==> config.mk <==
export PLATFORM = ihp-sg13g2
export DESIGN_NAME = alu_seq_flat
export DESIGN_NICKNAME = d
export VERILOG_FILES = /design/src/rtl/alu_pkg.sv /design/src/rtl/alu_seq_if.sv /design/src/rtl/alu_shift.sv /design/src/rtl/alu_seq.sv /design/src/flat_wrapper.sv
export SDC_FILE = /design/constraint.sdc
export NUM_CORES = 1
export LEC_CHECK = 0
export BUFFER_PORTS_ARGS = -buffer_cell sg13g2_buf_2
export CORE_MARGIN = 20
export CORE_UTILIZATION = 45
export DETAILED_ROUTE_END_ITERATION = 8
export MAX_ROUTING_LAYER = Metal4
export PLACE_DENSITY = 0.58
export SYNTH_ARGS = -nofsm -noshare
export SYNTH_HDL_FRONTEND = slang
export SYNTH_SLANG_ARGS = --single-unit
==> constraint.sdc <==
create_clock -name clk -period 2.7 [get_ports clk]
set_clock_uncertainty 0.05 [all_clocks]
set_input_delay 0.54 -clock clk [delete_from_list [all_inputs] [get_ports clk]]
set_output_delay 0.54 -clock clk [all_outputs]
set_load 0.1 [all_outputs]
==> src/rtl/alu_pkg.sv <==
// Shared definitions for the sequential ALU: opcodes, FSM encodings,
// flag-vector bit positions and the shifter mode type.
package alu_pkg;

  // Operation codes; 11..15 are unassigned and pass operand a through
  localparam logic [3:0] OP_ADD = 4'd0;
  localparam logic [3:0] OP_SUB = 4'd1;
  localparam logic [3:0] OP_MOV = 4'd2;
  localparam logic [3:0] OP_AND = 4'd3;
  localparam logic [3:0] OP_OR  = 4'd4;
  localparam logic [3:0] OP_XOR = 4'd5;
  localparam logic [3:0] OP_SLL = 4'd6;
  localparam logic [3:0] OP_ROL = 4'd7;
  localparam logic [3:0] OP_SRL = 4'd8;
  localparam logic [3:0] OP_SRA = 4'd9;
  localparam logic [3:0] OP_MUL = 4'd10;

  // FSM state encodings
  localparam logic [0:0] ST_IDLE = 1'b0;
  localparam logic [0:0] ST_MUL  = 1'b1;

  // Bit positions inside the packed flag vector {C,Z,V,S}
  localparam int FLAG_S = 0;
  localparam int FLAG_V = 1;
  localparam int FLAG_Z = 2;
  localparam int FLAG_C = 3;

  // Shifter operating modes
  typedef enum logic [1:0] {
    SH_SLL = 2'd0,
    SH_ROL = 2'd1,
    SH_SRL = 2'd2,
    SH_SRA = 2'd3
  } shift_mode_t;

  // Builds the flag vector in the shared {C,Z,V,S} order
  function automatic logic [3:0] pack_flags(input logic c, input logic z,
                                            input logic v, input logic s);
    return {c, z, v, s};
  endfunction

endpackage

==> src/rtl/alu_seq_if.sv <==
// Operation/result handshake bundle for the sequential ALU.
// The master issues operations and consumes results; the slave is the ALU.
interface alu_seq_if #(
  parameter int W = 16
);
  logic         in_valid;
  logic         in_ready;
  logic [3:0]   op;
  logic [W-1:0] a;
  logic [W-1:0] b;
  logic         out_valid;
  logic         out_ready;
  logic [W-1:0] result;
  logic         S;
  logic         V;
  logic         Z;
  logic         C;

  modport master (
    output in_valid, op, a, b, out_ready,
    input  in_ready, out_valid, result, S, V, Z, C
  );

  modport slave (
    input  in_valid, op, a, b, out_ready,
    output in_ready, out_valid, result, S, V, Z, C
  );
endinterface

==> src/rtl/alu_shift.sv <==
// Combinational shifter/rotator. Each mode works on a double-width
// extension so the bit shifted out lands at a fixed position, which
// gives the carry without a variable bit select. Amount 0 yields carry 0.
module alu_shift
  import alu_pkg::*;
#(
  parameter int W = 16
) (
  input  logic [W-1:0]         value,
  input  logic [$clog2(W)-1:0] amount,
  input  shift_mode_t          mode,
  output logic [W-1:0]         shifted,
  output logic                 carry
);

  logic [2*W-1:0] ext;

  // Select the shift flavour and pick result/carry out of the extension
  always_comb begin
    ext     = '0;
    shifted = '0;
    carry   = 1'b0;
    case (mode)
      SH_SLL: begin
        ext     = {{W{1'b0}}, value} << amount;
        shifted = ext[W-1:0];
        carry   = ext[W];
      end
      SH_ROL: begin
        ext     = {value, value} << amount;
        shifted = ext[2*W-1:W];
      end
      SH_SRL: begin
        ext     = {value, {W{1'b0}}} >> amount;
        shifted = ext[2*W-1:W];
        carry   = ext[W-1];
      end
      SH_SRA: begin
        ext     = $signed({value, {W{1'b0}}}) >>> amount;
        shifted = ext[2*W-1:W];
        carry   = ext[W-1];
      end
      default: begin
        shifted = value;
      end
    endcase
  end

endmodule

==> src/rtl/alu_seq.sv <==
// Sequential ALU with valid/ready handshakes on both sides.
// Single-cycle ops complete on the accepting edge; MUL is a shift-add
// multiplier that consumes one bit of b per cycle and finishes W cycles
// after acceptance. Result and flags are registered and held until taken.
module alu_seq
  import alu_pkg::*;
#(
  parameter int W  = 16,
  parameter int SH = $clog2(W)
) (
  input logic       clk,
  input logic       rst,
  alu_seq_if.slave  bus
);

  logic [0:0]     state;
  logic           out_valid_q;
  logic [W-1:0]   result_q;
  logic [3:0]     flags_q;

  logic [SH-1:0]  mul_cnt;
  logic [2*W-1:0] mul_acc;
  logic [2*W-1:0] mul_mcand;
  logic [W-1:0]   mul_mplier;

  logic           in_ready;
  logic           accept;

  shift_mode_t    shift_mode;
  logic [W-1:0]   shift_res;
  logic           shift_c;

  logic [W:0]     sum;
  logic [W:0]     diff;
  logic [W-1:0]   alu_res;
  logic           alu_c;
  logic           alu_v;

  logic [2*W-1:0] mul_add;
  logic           mul_last;
  logic           mul_hi_nz;
  logic [W-1:0]   mul_lo;

  // A new op may enter only when idle and the output slot is free or draining
  assign in_ready = (state == ST_IDLE) && (!out_valid_q || bus.out_ready) && !rst;
  assign accept   = bus.in_valid && in_ready;

  assign bus.in_ready  = in_ready;
  assign bus.out_valid = out_valid_q;
  assign bus.result    = result_q;
  assign bus.S         = flags_q[FLAG_S];
  assign bus.V         = flags_q[FLAG_V];
  assign bus.Z         = flags_q[FLAG_Z];
  assign bus.C         = flags_q[FLAG_C];

  // Map the shift opcodes onto shifter modes
  always_comb begin
    shift_mode = SH_SLL;
    case (bus.op)
      OP_SLL:  shift_mode = SH_SLL;
      OP_ROL:  shift_mode = SH_ROL;
      OP_SRL:  shift_mode = SH_SRL;
      OP_SRA:  shift_mode = SH_SRA;
      default: shift_mode = SH_SLL;
    endcase
  end

  alu_shift #(
    .W(W)
  ) u_shift (
    .value  (bus.a),
    .amount (bus.b[SH-1:0]),
    .mode   (shift_mode),
    .shifted(shift_res),
    .carry  (shift_c)
  );

  // Single-cycle datapath: result plus carry/overflow for each opcode
  always_comb begin
    sum     = {1'b0, bus.a} + {1'b0, bus.b};
    diff    = {1'b0, bus.a} - {1'b0, bus.b};
    alu_res = bus.a;
    alu_c   = 1'b0;
    alu_v   = 1'b0;
    case (bus.op)
      OP_ADD: begin
        alu_res = sum[W-1:0];
        alu_c   = sum[W];
        alu_v   = (bus.a[W-1] == bus.b[W-1]) && (alu_res[W-1] != bus.a[W-1]);
      end
      OP_SUB: begin
        alu_res = diff[W-1:0];
        alu_c   = diff[W];
        alu_v   = (bus.a[W-1] != bus.b[W-1]) && (alu_res[W-1] != bus.a[W-1]);
      end
      OP_MOV: alu_res = bus.b;
      OP_AND: alu_res = bus.a & bus.b;
      OP_OR:  alu_res = bus.a | bus.b;
      OP_XOR: alu_res = bus.a ^ bus.b;
      OP_SLL, OP_SRL, OP_SRA: begin
        alu_res = shift_res;
        alu_c   = shift_c;
      end
      OP_ROL: alu_res = shift_res;
      default: alu_res = bus.a;
    endcase
  end

  // One shift-add step; the last step's sum is the full product
  assign mul_add   = mul_acc + (mul_mplier[0] ? mul_mcand : {(2*W){1'b0}});
  assign mul_last  = (mul_cnt == SH'(W - 1));
  assign mul_hi_nz = |mul_add[2*W-1:W];
  assign mul_lo    = mul_add[W-1:0];

  // Control FSM, output registers and multiplier state
  always_ff @(posedge clk) begin
    if (rst) begin
      state       <= ST_IDLE;
      out_valid_q <= 1'b0;
      result_q    <= '0;
      flags_q     <= '0;
      mul_cnt     <= '0;
      mul_acc     <= '0;
      mul_mcand   <= '0;
      mul_mplier  <= '0;
    end else begin
      case (state)
        ST_IDLE: begin
          if (accept) begin
            if (bus.op == OP_MUL) begin
              state       <= ST_MUL;
              out_valid_q <= 1'b0;
              mul_cnt     <= '0;
              mul_acc     <= '0;
              mul_mcand   <= {{W{1'b0}}, bus.a};
              mul_mplier  <= bus.b;
            end else begin
              result_q    <= alu_res;
              flags_q     <= pack_flags(alu_c, alu_res == '0, alu_v, alu_res[W-1]);
              out_valid_q <= 1'b1;
            end
          end else if (out_valid_q && bus.out_ready) begin
            out_valid_q <= 1'b0;
          end
        end
        ST_MUL: begin
          mul_acc    <= mul_add;
          mul_mcand  <= mul_mcand << 1;
          mul_mplier <= mul_mplier >> 1;
          mul_cnt    <= mul_cnt + 1'b1;
          if (mul_last) begin
            state       <= ST_IDLE;
            mul_cnt     <= '0;
            result_q    <= mul_lo;
            flags_q     <= pack_flags(mul_hi_nz, mul_lo == '0, mul_hi_nz, mul_lo[W-1]);
            out_valid_q <= 1'b1;
          end
        end
        default: state <= ST_IDLE;
      endcase
    end
  end

endmodule

==> src/flat_wrapper.sv <==
// flat-port wrapper written by rule: the top's interface ports become plain ports
module alu_seq_flat import alu_pkg::*;
#(
  parameter int W  = 16,
  parameter int SH = $clog2(W)
)
  (clk, rst, bus_in_valid, bus_op, bus_a, bus_b, bus_out_ready, bus_in_ready, bus_out_valid, bus_result, bus_S, bus_V, bus_Z, bus_C);
  alu_seq_if #(.W(W)) bus_i ();
  input logic clk;
  input logic rst;
  input wire logic [$bits(bus_i.in_valid)-1:0] bus_in_valid;
  input wire logic [$bits(bus_i.op)-1:0] bus_op;
  input wire logic [$bits(bus_i.a)-1:0] bus_a;
  input wire logic [$bits(bus_i.b)-1:0] bus_b;
  input wire logic [$bits(bus_i.out_ready)-1:0] bus_out_ready;
  output wire logic [$bits(bus_i.in_ready)-1:0] bus_in_ready;
  output wire logic [$bits(bus_i.out_valid)-1:0] bus_out_valid;
  output wire logic [$bits(bus_i.result)-1:0] bus_result;
  output wire logic [$bits(bus_i.S)-1:0] bus_S;
  output wire logic [$bits(bus_i.V)-1:0] bus_V;
  output wire logic [$bits(bus_i.Z)-1:0] bus_Z;
  output wire logic [$bits(bus_i.C)-1:0] bus_C;
  assign bus_i.in_valid = bus_in_valid;
  assign bus_i.op = bus_op;
  assign bus_i.a = bus_a;
  assign bus_i.b = bus_b;
  assign bus_i.out_ready = bus_out_ready;
  assign bus_in_ready = bus_i.in_ready;
  assign bus_out_valid = bus_i.out_valid;
  assign bus_result = bus_i.result;
  assign bus_S = bus_i.S;
  assign bus_V = bus_i.V;
  assign bus_Z = bus_i.Z;
  assign bus_C = bus_i.C;
  alu_seq #(.W(W), .SH(SH)) u_core (.clk(clk), .rst(rst), .bus(bus_i));
endmodule
; ---- After elaboration in Yosys (flattened, before gate mapping)
; Cells that the tools add are included.
[word_totals]
regBits = 106
output_inout_bits = 22
wordCells = 99
[op_classes]
n_addsub = 4
eq_ne = 23
shift = 4
mux = 37
bitwise_logic = 4
n_reduce_logical = 19
[op_table]
columns = cell, n
row1 = 32-bit two-way mux, 5
row2 = 32-bit case mux with 2 select lines, 2
row3 = 16-bit case mux with 7 select lines, 1
row4 = 16-bit two-way mux, 5
row5 = 16-bit case mux with 2 select lines, 2
row6 = 16-bit case mux with 4 select lines, 1
row7 = 32-bit adder, 1
row8 = 16-bit zero test, 2
row9 = 32-bit by 4-bit << shifter with 32-bit output, 1
row10 = 32-bit by 4-bit >> shifter with 32-bit output, 1
row11 = 32-bit by 4-bit >>> shifter with 32-bit output, 1
row12 = 4-bit two-way mux, 6
row13 = 16-bit by 16-bit adder with 17-bit output, 1
row14 = 16-bit by 4-bit << shifter with 17-bit output, 1
row15 = 16-bit by 16-bit subtractor with 17-bit output, 1
row16 = 16-bit bitwise AND, 1
row17 = "4-bit by 3-bit == test with 1-bit output, second input constant", 4
row18 = "4-bit == test, second input constant", 4
row19 = 16-bit OR, 1
row20 = 4-bit case mux with 2 select lines, 2
row21 = 16-bit OR reduction, 1
row22 = 16-bit bitwise XOR, 1
row23 = "4-bit by 2-bit == test with 1-bit output, second input constant", 2
row24 = 1-bit two-way mux, 7
row25 = other kinds (22), 37

; ---- Logic depth before layout (Yosys ltp)
[logic_depth]
depth_word = 9
depth_mapped = 19
mapped_depth_nobuf = 12

; ---- Hierarchy
; Synthesis repeated with hierarchy kept, for this count alone.
[hier_totals]
cells_unflattened = 1968
area_unflattened_um2 = 23729.2
[modules_own_cells]
columns = mod, instances, cells_each, area_per_inst_um2, seq_area_each_um2
row1 = alu_seq, 1, 1722, 20235.5, 5143.8
row2 = alu_shift, 1, 246, 3493.7, 0.0

; ---- Worst setup path after synthesis
; No wires, ideal clock.
[synth_path]
path_kind = input -> register
start = input rst
end = register u_core.flags_q[3]
setup_ns = 0.125
arrival_ns = 2.689
t_required_ns = 2.525
slack_ns = -0.164
cell_stages = 14
path_cell_list = buf_1 > or2_1 > a21oi_1 > nand2_2 > nand2b_1 > a21oi_1 > buf_4 > nand2_1 > mux2_2 > a221oi_1 > and4_1 > nand4_1 > a221oi_1 > a21oi_1
[synth_between]
elab_chain_cells = 5
[synth_rtl]
columns = element, line_no
row1 = from (decl), flat_wrapper.sv:10  ; input logic rst;
row2 = 1-bit zero test, alu_seq.sv:45  ; assign in_ready = (state == ST_IDLE) && (!out_valid_q || bus.out_ready) && !rst;
row3 = 1-bit logical AND, alu_seq.sv:45
row4 = named net bus_in_ready, flat_wrapper.sv:16  ; output wire logic [$bits(bus_i.in_ready)-1:0] bus_in_ready;
row5 = 1-bit logical AND, alu_seq.sv:46  ; assign accept = bus.in_valid && in_ready;
row6 = 2-bit by 1-bit != test with 1-bit output (no source line), --
row7 = 3-bit AND reduction (no source line), --
row8 = to (signal assigned), alu_seq.sv:139  ; flags_q <= pack_flags(alu_c, alu_res == '0, alu_v, alu_res[W-1]);
row9 = to (signal assigned), alu_seq.sv:155  ; flags_q <= pack_flags(mul_hi_nz, mul_lo == '0, mul_hi_nz, mul_lo[W-1]);
row10 = to (decl), alu_seq.sv:19  ; logic [3:0] flags_q;
; The timed path passes the listed nets, and every way through them passes these cells.
; A chain may end at the register's enable or synchronous reset.

; ---- Worst setup path in the final report
[layout_path]
start = register u_core.mul_mplier[0]
end = register u_core.flags_q[1]
[layout_between]
elab_chain_cells = 5
[layout_rtl]
columns = element, line_no
row1 = from (decl), alu_seq.sv:24  ; logic [W-1:0] mul_mplier;
row2 = from (signal assigned), alu_seq.sv:136  ; mul_mplier <= bus.b;
row3 = from (signal assigned), alu_seq.sv:149  ; mul_mplier <= mul_mplier >> 1;
row4 = 32-bit two-way mux, alu_seq.sv:110  ; assign mul_add = mul_acc + (mul_mplier[0] ? mul_mcand : {(2*W){1'b0}});
row5 = 32-bit adder, alu_seq.sv:110
row6 = 16-bit OR reduction, alu_seq.sv:112  ; assign mul_hi_nz = |mul_add[2*W-1:W];
row7 = 4-bit two-way mux, alu_seq.sv:151  ; if (mul_last) begin
row8 = 4-bit case mux with 2 select lines, alu_seq.sv:127  ; case (state)
; Every way passes these cells. The select of a mux whose other input is x is not followed.

==> results.sh <==
export IMPL_drt_iter0_drc=1097
export IMPL_worst_path_largest_cell_delay_ns=0.23
export IMPL_irDropWorstVdd_mv=7.58
export IMPL_pwr_density_cell_mw_per_mm2=170
export IMPL_post_route_min_period_ns=2.58
export IMPL_critPathMostFrequentCell="buf_1"
export IMPL_cts_sinks=105
export IMPL_antenna_violations_before_repair=0
export IMPL_crit_path_start_kind="flop"
export IMPL_final_setup_tns_ns=0
export IMPL_critical_path_top_delay_family="compound AO/OA/AOI/OAI gates"
export IMPL_final_min_period_over_clock_period=0.956
export IMPL_result_of_the_run="finished with violations"
export IMPL_clock_path_buffers=2
export IMPL_seq_area_frac_synth=0.215
export IMPL_initial_core_util=0.458
export IMPL_drt_vias_per_instance=6.60
export IMPL_relSlewSlack=0.816
export IMPL_grt_pass1_wl_um=95900
export IMPL_io_pins=62
export IMPL_cell_chain_critical_path="buf_8 -> buf_4 -> inv_2 -> buf_8 -> buf_1 -> o21ai_1 -> and2_1 -> a221oi_1 -> buf_2 -> buf_2 -> o21ai_1 -> buf_1 -> a21oi_1 -> a21oi_2 -> buf_1 -> nand3_1 -> a221oi_1 -> a21oi_1"
export IMPL_cp_required_ns=2.84
export IMPL_die_area_sq_mm=0.0733
export IMPL_area_overhead_vs_synth_pct=9.35
export IMPL_insertion_delay_ns=0.32
export IMPL_detailed_place_hpwl_um=50900
export IMPL_violations="fanout limit"
export IMPL_placeableCoreArea_sq_mm=0.0523
export IMPL_unique_masters_post_synth=45
export IMPL_final_count_of_pins_violating_max_slew=0
export IMPL_worst_slew_pin_slew_ns=0.461
export IMPL_cp_end_kind="flop"
export IMPL_synth_warnings=1
export IMPL_syn_area_sq_mm=0.0239
export IMPL_post_synth_top_area_fraction=0.215
export IMPL_fp_dieW_um=271
export IMPL_tritoncts="done"
export IMPL_syn_inst=1958
export IMPL_critical_path_arrival_ns=2.72
export IMPL_grt_use_total=0.153
export IMPL_max_freq_mhz=387
export IMPL_layout_cells_most_common="buf_1"
export IMPL_placedInstanceArea_sq_mm=0.0252
export IMPL_metal3RoutedLength_um=24400
export IMPL_ctsHoldBuffers=0
export IMPL_number_of_buffers_added_by_the_clock_tree_synthesis_step=17
export IMPL_critPathMaxFanout=8
export IMPL_final_cell_mix="buf_1, nor2_1, a21oi_1, nand2_1, o21ai_1"
export IMPL_total_leakage_power_uw=1.71
export IMPL_diodes=0
export IMPL_tap_cells=0
export IMPL_final_layout_size_suffix_gt1_frac=0.0837
export IMPL_htreeDepth=4
export IMPL_finish_net_count=2306
export IMPL_largest_net_degree_at_the_start_of_global_routing=17
export IMPL_worstHoldPathCells=2
export IMPL_synth_seq_cells=105
export IMPL_critPathKind="reg -> reg"
export IMPL_wire_length_on_metal2_um=33300
export IMPL_die_y_um=271
export IMPL_cap_violations=0
export IMPL_place_congestion=0.627
export IMPL_globalRouteOverflowTotal=0
export IMPL_finalSetupViolCount=0
export IMPL_first_global_vias=14200
export IMPL_critPathSlowestCell="a221oi_1"
export IMPL_worst_reg2reg_path_depth=18
export IMPL_final_antenna_net_count=0
export IMPL_row_count=60
export IMPL_hold_fails_final_rpt=0
export IMPL_post_route_worst_setup_slack_ns=0.118
export IMPL_metal4_wirelength_um=4670
export IMPL_timing_hold_worst_class="reg -> reg"
export IMPL_num_vias=15000
export IMPL_route_detailed_wl_per_inst_um=27.5
export IMPL_clkSlewWorstSetupHoldPaths_ns=0.03
export IMPL_fin_util=0.501
export IMPL_ctsRootBufferMaster="buf_8"
export IMPL_max_fanout_violation_count=1
export IMPL_finish_instance_area_sq_mm=0.0262
export IMPL_count_of_buffers_from_port_buffering=61
export IMPL_synthTopCellsByArea="dfrbpq_1, a21oi_1, o21ai_1"
export IMPL_crit_buf_inv=9
export IMPL_drt_total_wl_um=62400
export IMPL_synth_top_area_cell="dfrbpq_1"
export IMPL_crit_cells=18
export IMPL_dp_worst_setup_slack_ns=-0.0685
export IMPL_syn_area_per_cell_sq_um=12.2
export IMPL_detail_route_drc_violations=0
export IMPL_dr_pass1_iters=5
export IMPL_final_total_power_uw=4460
where the power goes:
part | internal [uW] | switching (uW) | total, uW
Clock | 897 | 516 | 1410
Combinational | 333 | 560 | 893
Sequential | 2140 | 11.3 | 2150
Total | 3370 | 1090 | 4460
Yosys cell counts (all sizes together):
cell,instances
a21o,33
a21oi,208
a221oi,58
a22oi,80
and2,34
and3,15
and4,10
buf,269
dfrbpq,105
dlygate4sd2,1
inv,78
mux2,63
mux4,12
nand2,199
nand2b,32
nand3,75
nand3b,15
nand4,19
nor2,213
nor2b,42
nor3,71
nor4,30
o21ai,181
or2,16
or3,10
or4,6
tiehi,1
xnor2,52
xor2,30
layout make-up:
| class | count | area [sq um] |
|---|---|---|
| Inverter | 78 | 435 |
| Multi-Input combinational cell | 1504 | 15400 |
| Fill cell | 3311 | 26100 |
| Clock buffer | 17 | 749 |
| Tie cell | 105 | 762 |
| Sequential cell | 105 | 5150 |
| Timing Repair Buffer | 455 | 3670 |
| Clock inverter | 7 | 38.1 |
flip-flops by register name, indices dropped and copies added (netlist names):
name,count
u_core.mul_mcand,32
u_core.bus.out_valid,1
u_core.state,1
u_core.mul_mplier,16
u_core.bus.result,15
u_core.flags_q,4
u_core.mul_acc,32
u_core.mul_cnt,4
repair_timing:
action,CTS,global route
gates resized for setup,0,12
endpoints found under the hold margin,0,0
setup buffers,0,18
endpoints found under the setup margin,0,4
worst register-to-register path, delay by kind of cell (launching register included):
family | cells | stage delay [ns]
AO/OA/AOI/OAI | 7 | 1.00
buffers and inverters | 9 | 0.93
AND/OR/NAND/NOR | 2 | 0.27
flip-flops | 1 | 0.22
through the flow:
step	hold slack [ns]	std cells
floorplan	0.217	2062
global placement	0.232	2229
detailed placement	0.238	2229
CTS	0.247	2253
global route	0.260	2271
finish	0.245	2271
metal layers:
layer	vias up	global-route usage	part of all wire
Metal4	0	0.00609	0.075
Metal2	6938	0.300	0.53
Metal1	7380	-	-
Metal5	-	-	0
Metal3	677	0.154	0.39
cell families (layout without fill, tap and decap cells):
family	count (synthesis)	after routing	share of synthesized area
AO/OA/AOI/OAI	560	560	0.238
multiplexers	75	75	0.0672
buffers and inverters	348	557	0.144
other	1	105	0.000303
flip-flops	105	105	0.215
AND/OR/NAND/NOR	787	787	0.285
XOR/XNOR	82	82	0.0497
path summary, 6_finish.rpt:
path	endpoint	startpoint	slack [ns]
setup / recovery	u_core.flags_q[1]	u_core.mul_mplier[0]	0.12
hold / removal	u_core.mul_mplier[11]	u_core.mul_mplier[11]	0.25
hold reg to reg	u_core.mul_mplier[11]	u_core.mul_mplier[11]	0.25
setup reg to reg	u_core.flags_q[1]	u_core.mul_mplier[0]	0.12
No activity file was read; power rests on OpenSTA's default activity.
